## src/rtl/qif_neuron_array.sv

```systemverilog
// ---------------------------------------------------------------------------
// qif_neuron_array
//   A bank of quadratic integrate-and-fire neurons that share one
//   time-multiplexed update datapath. A "step" pulse starts a sweep that
//   advances every neuron by one tick, one neuron per clock. The sweep then
//   publishes which neurons spiked and adds that number to a running total.
//
//   Membrane update (signed, evaluated at 2*WIDTH+2 bits):
//     V_next = sat( V + (I >>> B_SHIFT) + ((V*V) >>> FRAC_SHIFT) )
//   A neuron spikes when V_next >= V_PEAK. It then reloads V_RESET and stays
//   clamped at V_RESET for REFRACT further sweeps.
//
// Ports
//   clk        clock
//   rst_n      synchronous reset, active-low
//   ena        global enable; low freezes FSM, V, refractory, spike_cnt
//              (current-register writes are still accepted)
//   cur_we     write strobe for the per-neuron input-current register
//   cur_addr   neuron index for cur_data
//   cur_data   signed input current I
//   step       start one update sweep (sampled only when idle and enabled)
//   busy       high while a sweep is in progress
//   done       one-cycle pulse when a sweep completes; spike_vec valid
//   spike_vec  bit k set if neuron k spiked in the last completed sweep
//   spike_cnt  total spikes since reset, wraps at 2^16
//   v_mon_sel  membrane monitor select
//   v_mon      combinational V[v_mon_sel]
// ---------------------------------------------------------------------------
module qif_neuron_array #(
    parameter int WIDTH      = 8,
    parameter int N_NEURONS  = 4,
    parameter int V_RESET    = -20,
    parameter int V_PEAK     = 50,
    parameter int B_SHIFT    = 2,
    parameter int FRAC_SHIFT = 4,
    parameter int REFRACT    = 2,
    localparam int AW        = $clog2(N_NEURONS)
) (
    input  logic                 clk,
    input  logic                 rst_n,
    input  logic                 ena,
    input  logic                 cur_we,
    input  logic [AW-1:0]        cur_addr,
    input  logic [WIDTH-1:0]     cur_data,
    input  logic                 step,
    output logic                 busy,
    output logic                 done,
    output logic [N_NEURONS-1:0] spike_vec,
    output logic [15:0]          spike_cnt,
    input  logic [AW-1:0]        v_mon_sel,
    output logic [WIDTH-1:0]     v_mon
);

    // Extended width holds V*V plus both addends without overflow.
    localparam int EW = 2 * WIDTH + 2;
    localparam int RW = (REFRACT > 0) ? $clog2(REFRACT + 1) : 1;
    localparam int PW = $clog2(N_NEURONS + 1);

    localparam logic signed [EW-1:0]    MAX_E  = EW'(2 ** (WIDTH - 1) - 1);
    localparam logic signed [EW-1:0]    MIN_E  = EW'(-(2 ** (WIDTH - 1)));
    localparam logic signed [EW-1:0]    PEAK_E = EW'(V_PEAK);
    localparam logic signed [WIDTH-1:0] V_RST  = WIDTH'(V_RESET);
    localparam logic [RW-1:0]           REFR_LOAD = RW'(REFRACT);
    localparam logic [AW-1:0]           LAST_IDX  = AW'(N_NEURONS - 1);

    typedef enum logic [1:0] {
        IDLE   = 2'd0,
        UPDATE = 2'd1,
        FINISH = 2'd2
    } state_t;

    state_t                   state;
    logic [AW-1:0]            idx;
    logic [N_NEURONS-1:0]     shadow;
    logic signed [WIDTH-1:0]  v_mem    [N_NEURONS];
    logic signed [WIDTH-1:0]  cur_mem  [N_NEURONS];
    logic [RW-1:0]            refr_mem [N_NEURONS];

    // Datapath for the neuron currently selected by idx.
    logic signed [WIDTH-1:0] v_cur;
    logic signed [WIDTH-1:0] i_cur;
    logic [RW-1:0]           refr_cur;
    logic signed [EW-1:0]    v_e;
    logic signed [EW-1:0]    i_e;
    logic signed [EW-1:0]    sum;
    logic signed [EW-1:0]    sat;
    logic signed [WIDTH-1:0] v_upd;
    logic [RW-1:0]           refr_upd;
    logic                    spike_upd;
    logic [PW-1:0]           pop;

    // NOTE: every always_comb output gets a default first so no path leaves it
    // unassigned; a missing default would infer a latch.
    always_comb begin
        v_cur     = v_mem[idx];
        i_cur     = cur_mem[idx];
        refr_cur  = refr_mem[idx];
        v_e       = {{(EW - WIDTH){v_cur[WIDTH-1]}}, v_cur};
        i_e       = {{(EW - WIDTH){i_cur[WIDTH-1]}}, i_cur};
        sum       = v_e + (i_e >>> B_SHIFT) + ((v_e * v_e) >>> FRAC_SHIFT);
        sat       = sum;
        v_upd     = V_RST;
        refr_upd  = refr_cur;
        spike_upd = 1'b0;

        // Saturate first so the threshold sees the clamped voltage.
        if (sum > MAX_E) begin
            sat = MAX_E;
        end else if (sum < MIN_E) begin
            sat = MIN_E;
        end

        if (refr_cur != '0) begin
            refr_upd = refr_cur - RW'(1);
        end else if (sat >= PEAK_E) begin
            spike_upd = 1'b1;
            refr_upd  = REFR_LOAD;
        end else begin
            v_upd = sat[WIDTH-1:0];
        end
    end

    always_comb begin
        pop = '0;
        for (int k = 0; k < N_NEURONS; k++) begin
            pop = pop + PW'(shadow[k]);
        end
    end

    assign busy  = (state != IDLE);
    assign v_mon = v_mem[v_mon_sel];

    // NOTE: the neuron state arrays are reset because reset must return every
    // neuron to a known voltage and current; they are built as flops, not RAM.
    // NOTE: sequential state uses non-blocking assignments only, so the
    // datapath always reads the pre-edge value (a same-edge current write to
    // the neuron being updated is therefore seen only on the next sweep).
    always_ff @(posedge clk) begin
        if (!rst_n) begin
            state     <= IDLE;
            idx       <= '0;
            shadow    <= '0;
            spike_vec <= '0;
            spike_cnt <= '0;
            done      <= 1'b0;
            for (int k = 0; k < N_NEURONS; k++) begin
                v_mem[k]    <= V_RST;
                cur_mem[k]  <= '0;
                refr_mem[k] <= '0;
            end
        end else begin
            // done is a single-cycle pulse and drops whenever ena is low.
            done <= 1'b0;

            if (cur_we) begin
                cur_mem[cur_addr] <= cur_data;
            end

            if (ena) begin
                case (state)
                    IDLE: begin
                        if (step) begin
                            state  <= UPDATE;
                            idx    <= '0;
                            shadow <= '0;
                        end
                    end
                    UPDATE: begin
                        v_mem[idx]    <= v_upd;
                        refr_mem[idx] <= refr_upd;
                        if (spike_upd) begin
                            shadow[idx] <= 1'b1;
                        end
                        if (idx == LAST_IDX) begin
                            state <= FINISH;
                        end else begin
                            idx <= idx + AW'(1);
                        end
                    end
                    FINISH: begin
                        spike_vec <= shadow;
                        spike_cnt <= spike_cnt + 16'(pop);
                        done      <= 1'b1;
                        state     <= IDLE;
                    end
                    default: begin
                        state <= IDLE;
                    end
                endcase
            end
        end
    end

endmodule

```

## config.mk

```make
export PLATFORM = asap7
export DESIGN_NAME = qif_neuron_array
export DESIGN_NICKNAME = d
export VERILOG_FILES = /design/src/rtl/qif_neuron_array.sv
export SDC_FILE = /design/constraint.sdc
export NUM_CORES = 1
export LEC_CHECK = 0
export ABC_AREA = 1
export BUFFER_PORTS_ARGS = -buffer_cell BUFx3_ASAP7_75t_R
export CAP_MARGIN = 20
export CORE_ASPECT_RATIO = 1.1
export CORE_MARGIN = 1.5
export CORE_UTILIZATION = 29
export CORNER = TC
export DETAILED_ROUTE_END_ITERATION = 8
export PLACE_DENSITY = 0.43
export SYNTH_ARGS = -nofsm -noshare
export SYNTH_HDL_FRONTEND = slang
export SYNTH_SLANG_ARGS = --single-unit
```

## constraint.sdc

```tcl
# times in ps, capacitances in fF
create_clock -name clk -period 1245 [get_ports clk]
set_input_delay 0 -clock clk [delete_from_list [all_inputs] [get_ports clk]]
set_output_delay 0 -clock clk [all_outputs]
set_load 5 [all_outputs]
```

## asap7_excerpts/config.mk

```make
# Excerpt of asap7/config.mk
# The design's config.mk overrides what is set with ?=.
export DONT_USE_CELLS          = *x1p*_ASAP7* *xp*_ASAP7*
export DONT_USE_CELLS          += SDF* ICG*
export IO_PLACER_H             ?= M4
export IO_PLACER_V             ?= M5
export MIN_ROUTING_LAYER       ?= M2
export MIN_CLK_ROUTING_LAYER   ?= M4
export MAX_ROUTING_LAYER       ?= M7
```

## asap7_excerpts/tech.lef

```lef
# Excerpt of asap7/lef/asap7_tech_1x_201209.lef
LAYER M2
  TYPE ROUTING ;
  DIRECTION HORIZONTAL ;
  WIDTH 0.018 ;
  PITCH 0.045 0.036 ;
END M2
LAYER M3
  TYPE ROUTING ;
  DIRECTION VERTICAL ;
  PITCH 0.036 ;
  WIDTH 0.018 ;
END M3
LAYER M4
  TYPE ROUTING ;
  DIRECTION HORIZONTAL ;
  PITCH 0.048 ;
  WIDTH 0.024 ;
END M4
LAYER M5
  TYPE ROUTING ;
  DIRECTION VERTICAL ;
  PITCH 0.048 ;
  WIDTH 0.024 ;
END M5
LAYER M6
  TYPE ROUTING ;
  DIRECTION HORIZONTAL ;
  PITCH 0.064 ;
  WIDTH 0.032 ;
END M6
LAYER M7
  TYPE ROUTING ;
  DIRECTION VERTICAL ;
  PITCH 0.064 ;
  WIDTH 0.032 ;
  TYPE ROUTING ;
  DIRECTION VERTICAL ;
END M7
# Excerpt of asap7/lef/asap7sc7p5t_28_R_1x_220121a.lef
SITE asap7sc7p5t
  CLASS CORE ;
  SIZE 0.054 BY 0.270 ;
END asap7sc7p5t
```

## asap7_excerpts/setRC.tcl

```tcl
# Excerpt of asap7/setRC.tcl
# Resistance in kohm and capacitance in fF, per um of wire. Final timing uses extracted values instead.
set_layer_rc -layer M2 -resistance 4.62311E-02 -capacitance 1.84542E-01
set_layer_rc -layer M3 -resistance 3.63251E-02 -capacitance 1.53955E-01
set_layer_rc -layer M4 -resistance 2.03083E-02 -capacitance 1.89434E-01
set_layer_rc -layer M5 -resistance 1.93005E-02 -capacitance 1.71593E-01
set_layer_rc -layer M6 -resistance 1.18619E-02 -capacitance 1.76146E-01
set_layer_rc -layer M7 -resistance 1.25311E-02 -capacitance 1.47030E-01
set_wire_rc -signal -resistance 3.23151E-02 -capacitance 1.73323E-01
set_wire_rc -clock -resistance 5.13971E-02 -capacitance 1.44549E-01
```

## asap7_excerpts/cells.lib

```liberty
/* Excerpt of the cell library that the flow read, with its values unchanged. It holds, for a
   selection of cell families, the type with the most total area after synthesis of the first run.
   Some cells of the worst setup path after layout of the first run are included. Delay tables are
   given for some arcs of that path. The other tables are samples, cut to their first index points.
   All files have the units and conditions of the first. Everything else is left out. */
/* asap7/lib/NLDM/asap7sc7p5t_AO_RVT_TT_nldm_211120.lib.gz */
library (asap7sc7p5t_AO_RVT_TT_nldm_211120) {
  delay_model : table_lookup;
  capacitive_load_unit (1,ff);
  leakage_power_unit : "1pW";
  time_unit : "1ps";
  voltage_unit : "1V";
  nom_temperature : 25;
  nom_voltage : 0.7;
  operating_conditions (PVT_0P7V_25C) {
    process : 1;
    temperature : 25;
    voltage : 0.7;
  }
  cell (AO21x1_ASAP7_75t_R) {
    area : 0.08748;
    leakage_power () {
      value : 121.333;
    }
    pin (Y) {
      direction : output;
      function : "(A1 * A2) + (B)";
    }
    pin (A1) {
      direction : input;
      capacitance : 0.556025;
    }
    pin (A2) {
      direction : input;
      capacitance : 0.57002;
    }
    pin (B) {
      direction : input;
      capacitance : 0.570737;
    }
  }
}
/* asap7/lib/NLDM/asap7sc7p5t_INVBUF_RVT_TT_nldm_220122.lib.gz */
library (asap7sc7p5t_INVBUF_RVT_TT_nldm_211120) {
  lu_table_template (delay_template_7x7_x1) {
    variable_1 : input_net_transition;
    variable_2 : total_output_net_capacitance;
  }
  cell (INVx1_ASAP7_75t_R) {
    area : 0.04374;
    leakage_power () {
      value : 51.1588;
    }
    pin (Y) {
      direction : output;
      function : "!A";
      timing () {
        related_pin : "A";
        timing_sense : negative_unate;
        timing_type : combinational;
        cell_rise (delay_template_7x7_x1) {
          index_1 ("5, 10, 20, 40, 80, 160, 320");
          index_2 ("0.72, 1.44, 2.88, 5.76, 11.52, 23.04, 46.08");
          values ( \
            "6.90715, 9.84125, 15.5755, 26.9756, 49.6911, 95.0852, 185.841", \
            "8.69936, 11.6159, 17.3129, 28.738, 51.4415, 96.774, 187.526", \
            "11.5932, 15.2686, 21.1646, 32.4575, 55.0418, 100.506, 191.151", \
            "15.6899, 20.6986, 28.2361, 39.9619, 62.513, 107.798, 198.791", \
            "21.0838, 28.1233, 38.7407, 54.3196, 77.9532, 123.03, 213.516", \
            "28.5652, 38.3047, 53.061, 74.7708, 106.1, 154.007, 243.749", \
            "38.8422, 52.0426, 72.259, 102.852, 146.785, 210.057, 305.864" \
          );
        }
      }
    }
    pin (A) {
      direction : input;
      capacitance : 0.619928;
    }
  }
}
/* asap7/lib/NLDM/asap7sc7p5t_SEQ_RVT_TT_nldm_220123.lib */
library (asap7sc7p5t_SEQ_RVT_TT_nldm_220123) {
  power_lut_template (passive_power_template_7x1) {
    variable_1 : input_transition_time;
  }
  cell (DFFHQNx1_ASAP7_75t_R) {
    area : 0.2916;
    leakage_power () {
      value : 229.737;
    }
    pin (QN) {
      direction : output;
      function : "IQN";
    }
    pin (CLK) {
      direction : input;
      capacitance : 0.474736;
      internal_power () {
        when : "(!D * !QN)";
        fall_power (passive_power_template_7x1) {
          index_1 ("5, 10");
          values ( \
            "0.573837, 0.570405" \
          );
        }
      }
    }
    pin (D) {
      direction : input;
      capacitance : 0.558822;
    }
    ff (IQN,IQNN) {
      clocked_on : "CLK";
      next_state : "!D";
    }
  }
}
/* asap7/lib/NLDM/asap7sc7p5t_SIMPLE_RVT_TT_nldm_211120.lib.gz */
library (asap7sc7p5t_SIMPLE_RVT_TT_nldm_211120) {
  lu_table_template (delay_template_7x7_x1) {
    variable_1 : input_net_transition;
    variable_2 : total_output_net_capacitance;
  }
  cell (AND2x2_ASAP7_75t_R) {
    area : 0.08748;
    pin (Y) {
      direction : output;
      function : "(A * B)";
      timing () {
        related_pin : "B";
        timing_sense : positive_unate;
        timing_type : combinational;
        cell_fall (delay_template_7x7_x1) {
          index_1 ("5, 10, 20, 40, 80, 160, 320");
          index_2 ("1.44, 2.88, 5.76, 11.52, 23.04, 46.08, 92.16");
          values ( \
            "19.0076, 22.1021, 27.4, 37.0981, 55.9564, 93.4625, 168.359", \
            "20.6979, 23.8095, 29.1045, 38.8141, 57.6798, 95.1968, 170.106", \
            "24.3725, 27.4639, 32.7735, 42.4365, 61.305, 98.8263, 173.737", \
            "30.8326, 34.0313, 39.3245, 49.0644, 67.8802, 105.382, 180.273", \
            "39.9316, 43.3393, 48.9381, 58.8166, 77.7734, 115.191, 190.062", \
            "52.7046, 56.5145, 62.5248, 72.6568, 91.5942, 129.17, 203.843", \
            "70.514, 74.9035, 81.5415, 92.181, 111.274, 148.692, 223.792" \
          );
        }
      }
    }
    pin (A) {
      direction : input;
      capacitance : 0.483326;
    }
    pin (B) {
      direction : input;
      capacitance : 0.526322;
    }
  }
  cell (FAx1_ASAP7_75t_R) {
    area : 0.20412;
    leakage_power () {
      value : 212.189;
    }
    pin (CON) {
      direction : output;
      function : "(!A * !B) + (!A * !CI) + (!B * !CI)";
    }
    pin (SN) {
      direction : output;
      function : "(A * B * !CI) + (A * !B * CI) + (!A * B * CI) + (!A * !B * !CI)";
    }
    pin (A) {
      direction : input;
      capacitance : 1.82696;
    }
    pin (B) {
      direction : input;
      capacitance : 1.99671;
    }
    pin (CI) {
      direction : input;
      capacitance : 1.49446;
    }
  }
  cell (NOR2x1_ASAP7_75t_R) {
    area : 0.08748;
    leakage_power () {
      value : 82.0628;
    }
    pin (Y) {
      direction : output;
      function : "(!A * !B)";
    }
    pin (A) {
      direction : input;
      capacitance : 1.00136;
    }
    pin (B) {
      direction : input;
      capacitance : 1.01718;
    }
  }
}
```

Word level (Yosys, flattened, before mapping)

Memory sizes are Yosys's and may differ from the RTL's. A register that Yosys moved wholly into a read port is not among the register bits.
Cells that the tools add are included.

Bits in registers: 29
Bits in latches: 0
RAM bits: 72
Memory bits (read-only): 0
Input bits: 17
Logic and storage cells: 87
Memories kept: 3

Memories:

| memory   | depth | width | read ports | clocked after memory_dff | wr ports | RTL line | RTL |
|---|---|---|---|---|---|---|---|
| cur_mem  | 4     | 8     | 1          | 1                        | 4        | 76       | `logic signed [WIDTH-1:0] cur_mem [N_NEURONS];` |
| v_mem    | 4     | 8     | 2          | 1                        | 4        | 75       | `logic signed [WIDTH-1:0] v_mem [N_NEURONS];` |
| refr_mem | 4     | 2     | 1          | 1                        | 4        | 77       | `logic [RW-1:0] refr_mem [N_NEURONS];` |

$add $sub $neg: 8
Multipliers: 1
Divide/modulo/power cells: 0
Order comparisons: 5
Equal/unequal tests: 7
Shift operators: 0
Mux-type cells: 43
Bitwise gates (word level): 1
Reductions and logical operators: 13

Operators by type and width:

| cell                                                               | count |
|---|---|
| 2-to-1 mux 18 bit                                                  | 2 |
| 2-to-1 mux 2 bit                                                   | 16 |
| 2-to-1 mux 8 bit                                                   | 4 |
| greater-or-equal comparator 18 x 7 -> 1 bit, second input constant | 1 |
| adder 16 x 3 -> 16 bit                                             | 1 |
| multiplier 8 x 8 -> 16 bit                                         | 1 |
| OR reduction 8 bit                                                 | 2 |
| 2-to-1 mux 1 bit                                                   | 15 |
| adder 9 x 12 -> 13 bit                                             | 1 |
| > comparator 13 x 8 -> 1 bit, second input constant                | 1 |
| < comparator 13 x 8 -> 1 bit, second input constant                | 1 |
| adder 8 x 6 -> 9 bit                                               | 1 |
| 2-to-1 mux 4 bit                                                   | 2 |
| != test 2 bit, second input constant                               | 4 |
| case mux 2 bit (2 select lines)                                    | 2 |
| case mux 4 bit (2 select lines)                                    | 1 |
| AND reduction 4 bit                                                | 2 |
| nonzero test 2 bit                                                 | 3 |
| equality test 2 bit, second input constant                         | 2 |
| OR 4 bit                                                           | 1 |
| AND reduction 2 bit                                                | 2 |
| adder 2 x 1 -> 3 bit                                               | 1 |
| adder 3 x 1 -> 3 bit                                               | 1 |
| < comparator 2 x 3 -> 1 bit, second input constant                 | 1 |
| other kinds (10)                                                   | 10 |

Depth between registers and ports, before layout

Gate-level depths: netlist of the first run.

Depth after elaboration: 10
Mapped depth: 39
Gate-level depth less buffers: 36

Least setup slack after synthesis of the first run

OpenSTA, ideal clock, no wires.

Path type: reg2reg
Start point: reg with a tool-made name
End point: mem v_mem[0][5]
Setup time: 21.5 ps
Arrival time: 1,058.0 ps
Setup slack: 165.6 ps
Cell stages (with the launch flop): 34
Clock period less this slack: 1,079.4 ps
Path through: DFFHQNx1 BUFx6f BUFx3 BUFx2 AOI21x1 NOR2x1 BUFx2 AND2x2 AO21x1 AND2x2 INVx1 FAx1 XOR2x2 FAx1 INVx1 FAx1 FAx1 FAx1 FAx1 INVx1 AOI21x1 OA21x2 AND2x2 AO21x1 XOR2x2 INVx1 OA211x2 AOI21x1 NOR3x1 OAI21x1 AOI21x1 INVx2 NOR3x1 AOI21x1

RTL lines:

| what             | RTL line |
|---|---|
| end: declaration | 75 |

The excerpt's cells in the synthesized netlist of the first run

Cells by type:

| cell type        | count | area of all instances (um2) |
|---|---|---|
| DFFHQNx1         | 95    | 27.702 |
| AO21x1           | 98    | 8.573 |
| FAx1             | 42    | 8.573 |
| INVx1            | 144   | 6.299 |
| NOR2x1           | 68    | 5.949 |
| AND2x2           | 42    | 3.674 |
| other types (31) | 335   | 38.418 |
| all cells        | 824   | 99.188 |

Cell delays on the worst setup path of the routed design of the first run

Loads are pin plus wire capacitance. Wire resistance can move a delay away from a plain table lookup.

Path type: reg2reg
Launch clock arrival: 65.7 ps

Arcs:

| cell type     | arc       | transitions  | input wire delay (ps) | input slew (ps) | load capacitance (fF) | cell delay (ps) | output arrival (ps) |
|---|---|---|---|---|---|---|---|
| DFFHQNx1      | CLK to QN | rise to fall | 0.0                   | 26.7            | 3.04                  | 66.5            | 132.2 |
| INVx3         | A to Y    | fall to rise | 0.1                   | 36.4            | 15.47                 | 33.7            | 166.1 |
| BUFx3         | A to Y    | rise to rise | 2.3                   | 55.8            | 16.53                 | 47.0            | 215.4 |
| NOR2x1        | B to Y    | rise to fall | 1.2                   | 57.9            | 1.27                  | 21.2            | 237.8 |
| OAI22x1       | A2 to Y   | fall to rise | 0.1                   | 22.1            | 4.57                  | 30.9            | 268.9 |
| INVx1         | A to Y    | rise to fall | 0.4                   | 52.1            | 1.40                  | 19.3            | 288.5 |
| OR4x1         | A to Y    | fall to fall | 0.1                   | 21.4            | 2.20                  | 42.7            | 331.3 |
| AND2x2        | B to Y    | fall to fall | 0.3                   | 25.1            | 1.73                  | 26.6            | 358.2 |
| INVx1         | A to Y    | fall to rise | 0.0                   | 11.1            | 3.20                  | 18.9            | 377.2 |
| FAx1          | A to SN   | rise to fall | 0.1                   | 31.6            | 2.31                  | 75.0            | 452.3 |
| XOR2x2        | B to Y    | fall to rise | 0.2                   | 72.1            | 1.89                  | 51.5            | 503.9 |
| FAx1          | A to CON  | rise to fall | 0.1                   | 15.8            | 3.34                  | 32.8            | 536.8 |
| (+8 left out) | --        | --           | --                    | --              | --                    | --              | -- |
| FAx1          | CI to CON | fall to rise | 0.3                   | 35.8            | 1.78                  | 36.9            | 883.0 |
| AO221x1       | B1 to Y   | rise to rise | 0.2                   | 68.9            | 1.72                  | 43.9            | 927.1 |
| AND2x2        | B to Y    | rise to rise | 0.1                   | 22.8            | 1.26                  | 24.3            | 951.6 |
| OA22x2        | A1 to Y   | rise to rise | 0.1                   | 11.1            | 2.62                  | 26.8            | 978.5 |
| AOI21x1       | B to Y    | rise to fall | 0.3                   | 17.5            | 4.75                  | 20.5            | 999.4 |
| AOI21x1       | B to Y    | fall to rise | 0.4                   | 37.0            | 9.10                  | 51.9            | 1,051.6 |
| NOR3x1        | A to Y    | rise to fall | 2.7                   | 90.7            | 1.18                  | 27.2            | 1,081.5 |
| OAI21x1       | A2 to Y   | fall to rise | 0.2                   | 27.6            | 3.24                  | 26.0            | 1,107.7 |
| AOI21x1       | A2 to Y   | rise to fall | 0.3                   | 38.6            | 7.29                  | 34.2            | 1,142.2 |
| INVx2         | A to Y    | fall to rise | 0.8                   | 53.8            | 1.37                  | 16.3            | 1,159.3 |
| NOR3x1        | A to Y    | rise to fall | 0.1                   | 18.4            | 5.82                  | 28.8            | 1,188.3 |
| AOI21x1       | A2 to Y   | fall to rise | 2.1                   | 74.6            | 0.68                  | 21.7            | 1,212.0 |

Arrival time: 1,212.1 ps
Data required time: 1,297.2 ps
Setup slack: 85.1 ps

==> run_results.csv, run 1 <==
group,metric,value,unit
timing,rsz0062_at_grt,"no",
finish,seq_area,27.7,um2
floorplanning,dieArea,462,um2
placement,dp_hpwl,1.72,mm
timing,slew_headroom,57.2,%
cts,cts_tree,"built",
synthesis,synth_top_area_share,27.9,%
synthesis,yosys.area.top_type,"DFFHQNx1",
floorplanning,die_w,20.6,um
timing,final.period_utilization,93.2,%
timing,skew,5.25,ps
synthesis,synth_fa_ha_area_share,8.91,%
routing,drc_errors,0,
synthesis,synth_cells,824,
synthesis,ys_types,37,
global_route,overflow,0,
worst_setup_path,endpoint_kind,"flip-flop",
cts,cts_resized,0,
synthesis,synth_compound_area_share,28.5,%
synthesis,ys_seq_elements,95,
routing,drt-total-wl,2.22,mm
cts,clock-sinks,95,
routing,firstDrtPassIters,3,
worst_setup_path,crit_top_cell,"FAx1",
finish,n_fill_cell,1731,
synthesis,yosys.area_share.xor_xnor,6.14,%
worst_setup_path,worstSetupStartpointType,"flip-flop",
timing,worstMarginPinSlew,137,ps
timing,finalSetupViolations,0,
worst_setup_path,worst-r2r-setup-slack,85,ps
global_route,grt_pass1_vias,6759,
synthesis,synthMostInstantiatedCell,"INVx1",
synthesis,netlist_top_cells_count,"144 x INVx1, 98 x AO21x1, 95 x DFFHQNx1",
global_route,m4_usage,1.17,%
finish,antenna_cells,0,
cts,h-tree-depth,3,
floorplanning,start_util,29.4,%
finish,area_growth,12.4,%
timing,period_needed,1160,ps
global_route,grt_use_m3,12.9,%
floorplanning,core_area,337,um2
timing,fin_tns_setup,0,ps
synthesis,syn_avg_cell_area,0.120,um2
cts,clock_path_buffers,2,
synthesis,yosysWarnings,1,
min_path,min_to,"cur_mem[1][4]$_SDFFCE_PN0P_",
worst_setup_path,crit_slowest_cell,"FAx1",
synthesis,yosys.area_share.simple,19.8,%
routing,drtAntennaViolNets,0,
min_path,holdCritPathClass,"in -> reg",
finish,drive_above_1_share,26.1,%
worst_setup_path,worstPathArrival,1212,ps
cts,root_buffer,"BUFx4",
synthesis,synthArstFlopShare,0,%
routing,drt-initial-drc-count,90,
min_path,min-delay-start,"cur_data[4]",
timing,holdWs,5.33,ps
floorplanning,io-pin-count,47,
synthesis,yosysSeqAreaShare,27.9,%
synthesis,synthFlopType,"DFFHQNx1",
placement,placed_area,107,um2
timing,finalHoldViolations,0,
routing,dr_total_vias,6832,
flow_run,cap_violations,0,
routing,wl_per_cell,2.10,um
worst_setup_path,worstPathRequired,1297,ps
worst_setup_path,crit_fanout,18,
cts,clock_latency,68,ps
placement,portBuffers,44,
worst_setup_path,critPathMaxStageDelay,90,ps
min_path,hold_depth,5,
timing,fmax,0.862,GHz
synthesis,synth_comb_area_leader,"compound AO/OA/AOI/OAI gates",
placement,gp_congestion,0.539,
finish,nNetsFinal,967,
cts,cts_made_buffers,9,
global_route,use_m2,13.1,%
global_route,busiest_layer,"M2",
worst_setup_path,r2r_cells,29,
timing,drv_slew,0,
synthesis,syn_area,99.2,um2
floorplanning,rows,71,
synthesis,syn_nets,883,
synthesis,netlist_top_cells_area,"DFFHQNx1 28%, AO21x1 8.6%, FAx1 8.6%, INVx1 6.4%, NOR2x1 6.0%",
floorplanning,die_y,22.4,um
finish,multiInputGateArea,62.8,um2
worst_setup_path,worst-setup-path-type,"reg -> reg",
run_status,status,"complete, no violations",
finish,final_cell_area,111,um2
global_route,grt_pass1_wl,3.52,mm
placement,place_inst,1001,
finish,stdcell_count,1055,
cts,clk_pin_slew,30,ps
global_route,grtUsageTotal,5.91,%
global_route,grt_max_degree,35,
worst_setup_path,timing.rr.end,"v_mem[3][5]$_DFFE_PP_",
routing,viasPerCell,6.48,
## worst max-delay path by stage
stage | from | end | slack [ps] | depth (start not counted)
finish | flip-flop | v_mem[3][5]$_DFFE_PP_ | 85 | 29
global placement | flip-flop | v_mem[0][5]$_SDFFCE_PN1P_ | 82 | 29
floorplan | flip-flop | v_mem[0][5]$_SDFFCE_PN1P_ | 166 | 33
global route | flip-flop | v_mem[3][5]$_DFFE_PP_ | 15 | 29
CTS | flip-flop | v_mem[3][5]$_DFFE_PP_ | 73 | 29
detailed placement | flip-flop | v_mem[0][5]$_SDFFCE_PN1P_ | 78 | 29
## per-layer routing
| metal | vias to the layer above | wire [um] |
|---|---|---|
| M7 | - | 0 |
| M6 | 0 | 0 |
| M5 | 0 | 34 |
| M4 | 26 | 99 |
| M3 | 183 | 1150 |
| M2 | 3857 | 930 |
| M1 | 2766 | - |
## stage by stage
stage | util, % | setup slack [ps]
2_1_floorplan | - | 166
3_5_place_dp | 31.6 | 77.9
3_3_place_gp | 31.6 | 82.2
4_1_cts | 33.0 | 73.5
5_1_grt | 33.0 | 15.4
6_report | 33.0 | 85.1
## layout make-up
| class | count | area share (%) |
|---|---|---|
| timing repair buffer | 98 | 7.24 |
| inverter | 148 | 5.91 |
| clock buffer | 14 | 1.79 |
| tap | 142 | 3.71 |
| clock inverter | 2 | 0.157 |
| sequential | 95 | 24.8 |
| multi-input combinational | 556 | 56.3 |
## worst max-delay path: cells and delay by family, from the launching register on
kind	cells	cell delay (ps)
AOI/OAI and AO/OA	8	256
xor gates and xnor gates	1	51
adders and majority gates	7	406
DFF	1	67
and+or+nand+nor	6	171
buffers and inverters	7	183
## cell families after synthesis
group / Yosys count
buffers and inverters: 173
AOI/OAI and AO/OA: 258
adders and majority gates: 44
xor gates and xnor gates: 38
and+or+nand+nor: 216
DFF: 95
## flip-flops by register name (all words and copies together) (netlist names), named ones only
| signal | cells |
|---|---|
| idx | 2 |
| done | 1 |
| shadow | 4 |
| spike_vec | 4 |
| v_mem | 32 |
| spike_cnt | 16 |
| state | 2 |
| refr_mem | 8 |
| cur_mem | 24 |
## layout by cell type (no fill, tap or decap), drive strengths merged
| cell | netlist | routed |
|---|---|---|
| OAI22 | 19 | 19 |
| AO221 | 1 | 1 |
| DFFHQN | 95 | 95 |
| XNOR2 | 9 | 9 |
| AND3 | 36 | 36 |
| XOR2 | 29 | 29 |
| OA211 | 5 | 5 |
| MAJ | 2 | 2 |
| OAI21 | 35 | 35 |
| OA22 | 2 | 2 |
| OR3 | 3 | 3 |
| NOR2 | 71 | 71 |
| NAND3 | 3 | 3 |
| INV | 148 | 150 |
| AO22 | 18 | 18 |
| OA21 | 26 | 26 |
| AND2 | 42 | 42 |
| NAND2 | 54 | 54 |
| OR4 | 2 | 2 |
| FA | 42 | 42 |
| NOR3 | 3 | 3 |
| AO21 | 98 | 98 |
| AOI22 | 14 | 14 |
| AOI221 | 1 | 1 |
| AOI21 | 36 | 36 |
| AO32 | 3 | 3 |
| OR2 | 1 | 1 |
| AND5 | 1 | 1 |
| BUF | 25 | 112 |
## repair_timing
item | in CTS | in global routing
hold buffers | 38 | 0
setup buffers | 0 | 0
endpoints found under the hold margin | 49 | 0
endpoints found under the setup margin | 0 | 0
Power of run 1 is not shown: default switching activity piles up to over one toggle a cycle in this logic, so the estimate is an artifact.
==> inputs of run 2 (changes only) <==
--- a/config.mk
+++ b/config.mk
@@ -6,7 +6,7 @@
 export NUM_CORES = 1
 export LEC_CHECK = 0
 export ABC_AREA = 1
-export BUFFER_PORTS_ARGS = -buffer_cell BUFx3_ASAP7_75t_R
+export BUFFER_PORTS_ARGS = -buffer_cell BUFx2_ASAP7_75t_R
 export CAP_MARGIN = 20
 export CORE_ASPECT_RATIO = 1.1
 export CORE_MARGIN = 1.5
==> run_results.csv, run 2 (synthesis results as in run 1) <==
group,metric,value,unit
finish,antenna_cells,0,
worst_setup_path,worstPathArrival,1229,ps
routing,viasPerCell,6.54,
floorplanning,dieArea,462,um2
global_route,grt_pass1_wl,3.50,mm
finish,regMostFlops,"v_mem",
finish,nNetsFinal,965,
routing,drt-initial-drc-count,110,
run_status,status,"complete, no violations",
finish,largest_register_ffs,32,
worst_setup_path,worstPathRequired,1298,ps
finish,drive_above_1_share,25.9,%
global_route,grt_pass1_vias,6674,
routing,drtAntennaViolNets,0,
routing,drt-total-wl,2.21,mm
cts,cts_resized,0,
global_route,overflow,0,
finish,n_fill_cell,1715,
routing,drc_errors,0,
worst_setup_path,crit_fanout,11,
finish,area_growth,11.9,%
global_route,grt_max_degree,35,
routing,firstDrtPassIters,4,
worst_setup_path,crit_top_cell,"FAx1",
placement,dp_hpwl,1.72,mm
timing,finalHoldViolations,0,
min_path,holdCritPathClass,"in -> reg",
cts,clock_latency,68,ps
placement,portBuffers,44,
global_route,use_m2,13.1,%
timing,final.period_utilization,94.5,%
cts,h-tree-depth,3,
cts,clk_pin_slew,28,ps
timing,period_needed,1176,ps
global_route,grtUsageTotal,5.88,%
floorplanning,io-pin-count,47,
routing,dr_total_vias,6889,
timing,skew,5.39,ps
timing,drv_slew,0,
floorplanning,rows,71,
global_route,grt_use_m3,12.6,%
cts,root_buffer,"BUFx4",
worst_setup_path,worst-setup-path-type,"reg -> reg",
global_route,m4_usage,1.29,%
finish,reg_top3,"v_mem: 32 flops, cur_mem: 24 flops, spike_cnt: 16 flops",
cts,cts_tree,"built",
floorplanning,die_w,20.6,um
cts,clock-sinks,95,
cts,clock_path_buffers,2,
finish,final_cell_mix,"144 x INVx1, 98 x AO21x1, 95 x DFFHQNx1, 84 x BUFx2, 68 x NOR2x1",
timing,rsz0062_at_grt,"no",
flow_run,cap_violations,0,
placement,gp_congestion,0.535,
finish,final_common_cell,"INVx1",
worst_setup_path,critPathMaxStageDelay,106,ps
global_route,busiest_layer,"M2",
timing,slew_headroom,55.1,%
worst_setup_path,endpoint_kind,"flip-flop",
floorplanning,core_area,337,um2
timing,fmax,0.850,GHz
routing,wl_per_cell,2.09,um
timing,finalSetupViolations,0,
floorplanning,die_y,22.4,um
floorplanning,start_util,29.4,%
worst_setup_path,worstSetupStartpointType,"flip-flop",
cts,cts_made_buffers,9,
timing,fin_tns_setup,0,ps
timing,worstMarginPinSlew,144,ps
worst_setup_path,crit_slowest_cell,"DFFHQNx1",
[run 2: changes by cell type in the layout (fill, tap and decap cells not counted)]
| cell | previous run | this run |
|---|---|---|
| BUFx2 | 38 | 84 |
| BUFx24 | 1 | 2 |
| BUFx3 | 59 | 12 |
| BUFx4f | 2 | 1 |
| INVx3 | 3 | 2 |
[run 2: path summary, 6_finish.rpt]
path                                                     to  slack, ps                       from  cells after the start
worst max-delay path                  v_mem[3][5]$_DFFE_PP_         69                  flip-flop                     29
worst min-delay path            cur_mem[2][5]$_SDFFCE_PN0P_          8                cur_data[5]                      5
worst max register to register        v_mem[3][5]$_DFFE_PP_         69                  flip-flop                     29
worst min register to register    spike_vec[1]$_SDFFE_PN0P_         52  spike_vec[1]$_SDFFE_PN0P_                      1
[run 2: repair_timing]
action | 4_1_cts | 5_1_grt
endpoints found under the hold margin | 39 | 0
setup buffers | 0 | 0
hold buffers | 39 | 0
[run 2: cell type report]
type                       instances  area [um2]  share of cell area, %
tap                              142        4.14                   3.73
clock buffer                      15        2.39                   2.15
timing repair buffer              96        7.25                   6.53
inverter                         148        6.59                   5.94
clock inverter                     1       0.102                 0.0920
sequential                        95        27.7                   25.0
multi-input combinational        556        62.8                   56.6
[run 2: per-stage QoR]
stage                     setup slack, ps  instance area (um2)  util, %  cells  hold slack, ps
after floorplan                       166                 99.2        -    824            9.10
after global placement               64.8                  106     31.3    998            31.4
after detailed placement             60.9                  106     31.3    998            31.3
after CTS                            57.2                  111     32.9   1053            4.63
after global routing                 9.32                  111     32.9   1053            4.88
final                                68.6                  111     32.9   1053            7.59
[run 2: worst max-delay path, delay by kind of cell (launching register included)]
| kind | cells | cell delay, ps |
|---|---|---|
| fa+ha+maj | 7 | 405 |
| buf+inv | 6 | 164 |
| compound gates | 10 | 286 |
| simple gates | 5 | 138 |
| flops | 1 | 106 |
| xor+xnor | 1 | 52 |
[run 2: metal layers]
layer,share of wire (%),wire (um)
M6,0,0
M2,42,923
M7,0,0
M4,4.7,103
M5,1.6,36
M3,52,1140
Power of run 2 is left out for the same reason.
==> inputs of run 3 (changes only) <==
--- a/config.mk
+++ b/config.mk
@@ -6,14 +6,14 @@
 export NUM_CORES = 1
 export LEC_CHECK = 0
 export ABC_AREA = 1
-export BUFFER_PORTS_ARGS = -buffer_cell BUFx2_ASAP7_75t_R
+export BUFFER_PORTS_ARGS = -buffer_cell BUFx3_ASAP7_75t_R
 export CAP_MARGIN = 20
 export CORE_ASPECT_RATIO = 1.1
 export CORE_MARGIN = 1.5
-export CORE_UTILIZATION = 29
+export CORE_UTILIZATION = 45
 export CORNER = TC
 export DETAILED_ROUTE_END_ITERATION = 8
-export PLACE_DENSITY = 0.43
+export PLACE_DENSITY = 0.61
 export SYNTH_ARGS = -nofsm -noshare
 export SYNTH_HDL_FRONTEND = slang
 export SYNTH_SLANG_ARGS = --single-unit
==> run_results.csv, run 3 (synthesis results as in run 1) <==
group,metric,value,unit
run_status,status,"complete, no violations",
routing,viasPerCell,6.83,
finish,regMostFlops,"v_mem",
placement,gp_congestion,0.554,
timing,finalSetupViolations,0,
worst_setup_path,worstSetupStartpointType,"flip-flop",
global_route,grt_pass1_wl,3.25,mm
floorplanning,io-pin-count,47,
finish,final_cell_mix,"144 x INVx1, 98 x AO21x1, 95 x DFFHQNx1, 68 x NOR2x1, 53 x NAND2x1",
timing,drv_slew,0,
routing,dr_total_vias,6978,
timing,skew,5.51,ps
worst_setup_path,worstPathArrival,1227,ps
cts,clock_path_buffers,2,
cts,clk_pin_slew,31,ps
placement,placed_area,105,um2
timing,rsz0062_at_grt,"no",
timing,period_needed,1177,ps
finish,stdcell_count,1021,
cts,clock_latency,67,ps
finish,largest_register_ffs,32,
routing,wl_per_cell,1.94,um
routing,firstDrtPassIters,3,
finish,nNetsFinal,961,
finish,n_fill_cell,1139,
finish,reg_top3,"v_mem: 32 flops, cur_mem: 24 flops, spike_cnt: 16 flops",
floorplanning,die_y,18.6,um
timing,slew_headroom,55.7,%
routing,drc_errors,0,
finish,area_growth,10.9,%
worst_setup_path,crit_fanout,34,
worst_setup_path,critPathMaxStageDelay,90,ps
finish,final_cell_area,110,um2
worst_setup_path,worst-setup-path-type,"reg -> reg",
placement,dp_hpwl,1.55,mm
worst_setup_path,crit_top_cell,"FAx1",
placement,portBuffers,44,
cts,cts_made_buffers,9,
timing,finalHoldViolations,0,
routing,drtAntennaViolNets,0,
floorplanning,rows,57,
routing,drt-initial-drc-count,95,
routing,drt-total-wl,1.98,mm
finish,final_common_cell,"INVx1",
cts,clock-sinks,95,
floorplanning,die_w,17.2,um
worst_setup_path,crit_slowest_cell,"FAx1",
global_route,grtUsageTotal,7.67,%
cts,root_buffer,"BUFx4",
global_route,overflow,0,
floorplanning,start_util,45.7,%
finish,drive_above_1_share,25.6,%
timing,holdWs,5.72,ps
global_route,grt_pass1_vias,6804,
cts,cts_tree,"built",
global_route,grt_max_degree,35,
timing,fmax,0.850,GHz
floorplanning,core_area,217,um2
timing,fin_tns_setup,0,ps
cts,h-tree-depth,3,
timing,worstMarginPinSlew,142,ps
min_path,holdCritPathClass,"in -> reg",
placement,place_inst,964,
floorplanning,dieArea,319,um2
timing,final.period_utilization,94.5,%
worst_setup_path,endpoint_kind,"flip-flop",
finish,antenna_cells,0,
flow_run,cap_violations,0,
worst_setup_path,worstPathRequired,1296,ps
run 3: repair_timing:
action | in CTS | in global routing
endpoints found under the hold margin | 49 | 1
hold buffers | 39 | 1
resized for setup | 0 | 1
setup buffers | 0 | 1
endpoints found under the setup margin | 0 | 16
run 3: final cells by class:
class	count	area, um2	area share, %
clock buffer	12	1.68	1.52
sequential	95	27.7	25.2
inverter	148	6.59	5.99
timing repair buffer	92	7.48	6.80
clock inverter	4	0.394	0.358
multi-input combinational	556	62.8	57.1
tap	114	3.32	3.02
run 3: path summary, 6_finish.rpt:
check	start	end	slack [ps]	depth (start not counted)
worst max-delay path	flip-flop	v_mem[3][5]$_DFFE_PP_	68	28
worst min-delay path	cur_addr[1]	cur_mem[0][6]$_SDFFCE_PN0P_	6	5
worst min register to register	spike_vec[1]$_SDFFE_PN0P_	spike_vec[1]$_SDFFE_PN0P_	53	1
worst max register to register	flip-flop	v_mem[3][5]$_DFFE_PP_	68	28
run 3: routing by layer:
metal | routed length, um | up-vias | global-route usage (%)
M5 | 31 | 0 | 1.44
M1 | - | 2754 | -
M3 | 1060 | 289 | 17.2
M6 | 0 | 0 | 0
M2 | 754 | 3905 | 16.6
M4 | 129 | 30 | 1.50
M7 | 0 | - | 0
run 3: metrics by stage:
stage                     utilization, %  worst slack (ps)
after floorplan                        -               166
after global placement              48.4              70.0
after detailed placement            48.4              47.5
after CTS                           50.6              39.6
after global routing                50.7             0.896
final                               50.7              68.3
run 3: critical path, delay by kind of cell (launching register included):
kind | cells | cell delay (ps)
DFF | 1 | 65
AOI/OAI and AO/OA | 9 | 271
adders and majority gates | 7 | 398
buffers and inverters | 6 | 189
and+or+nand+nor | 5 | 165
xor gates and xnor gates | 1 | 49
Power of run 3 is left out for the same reason.
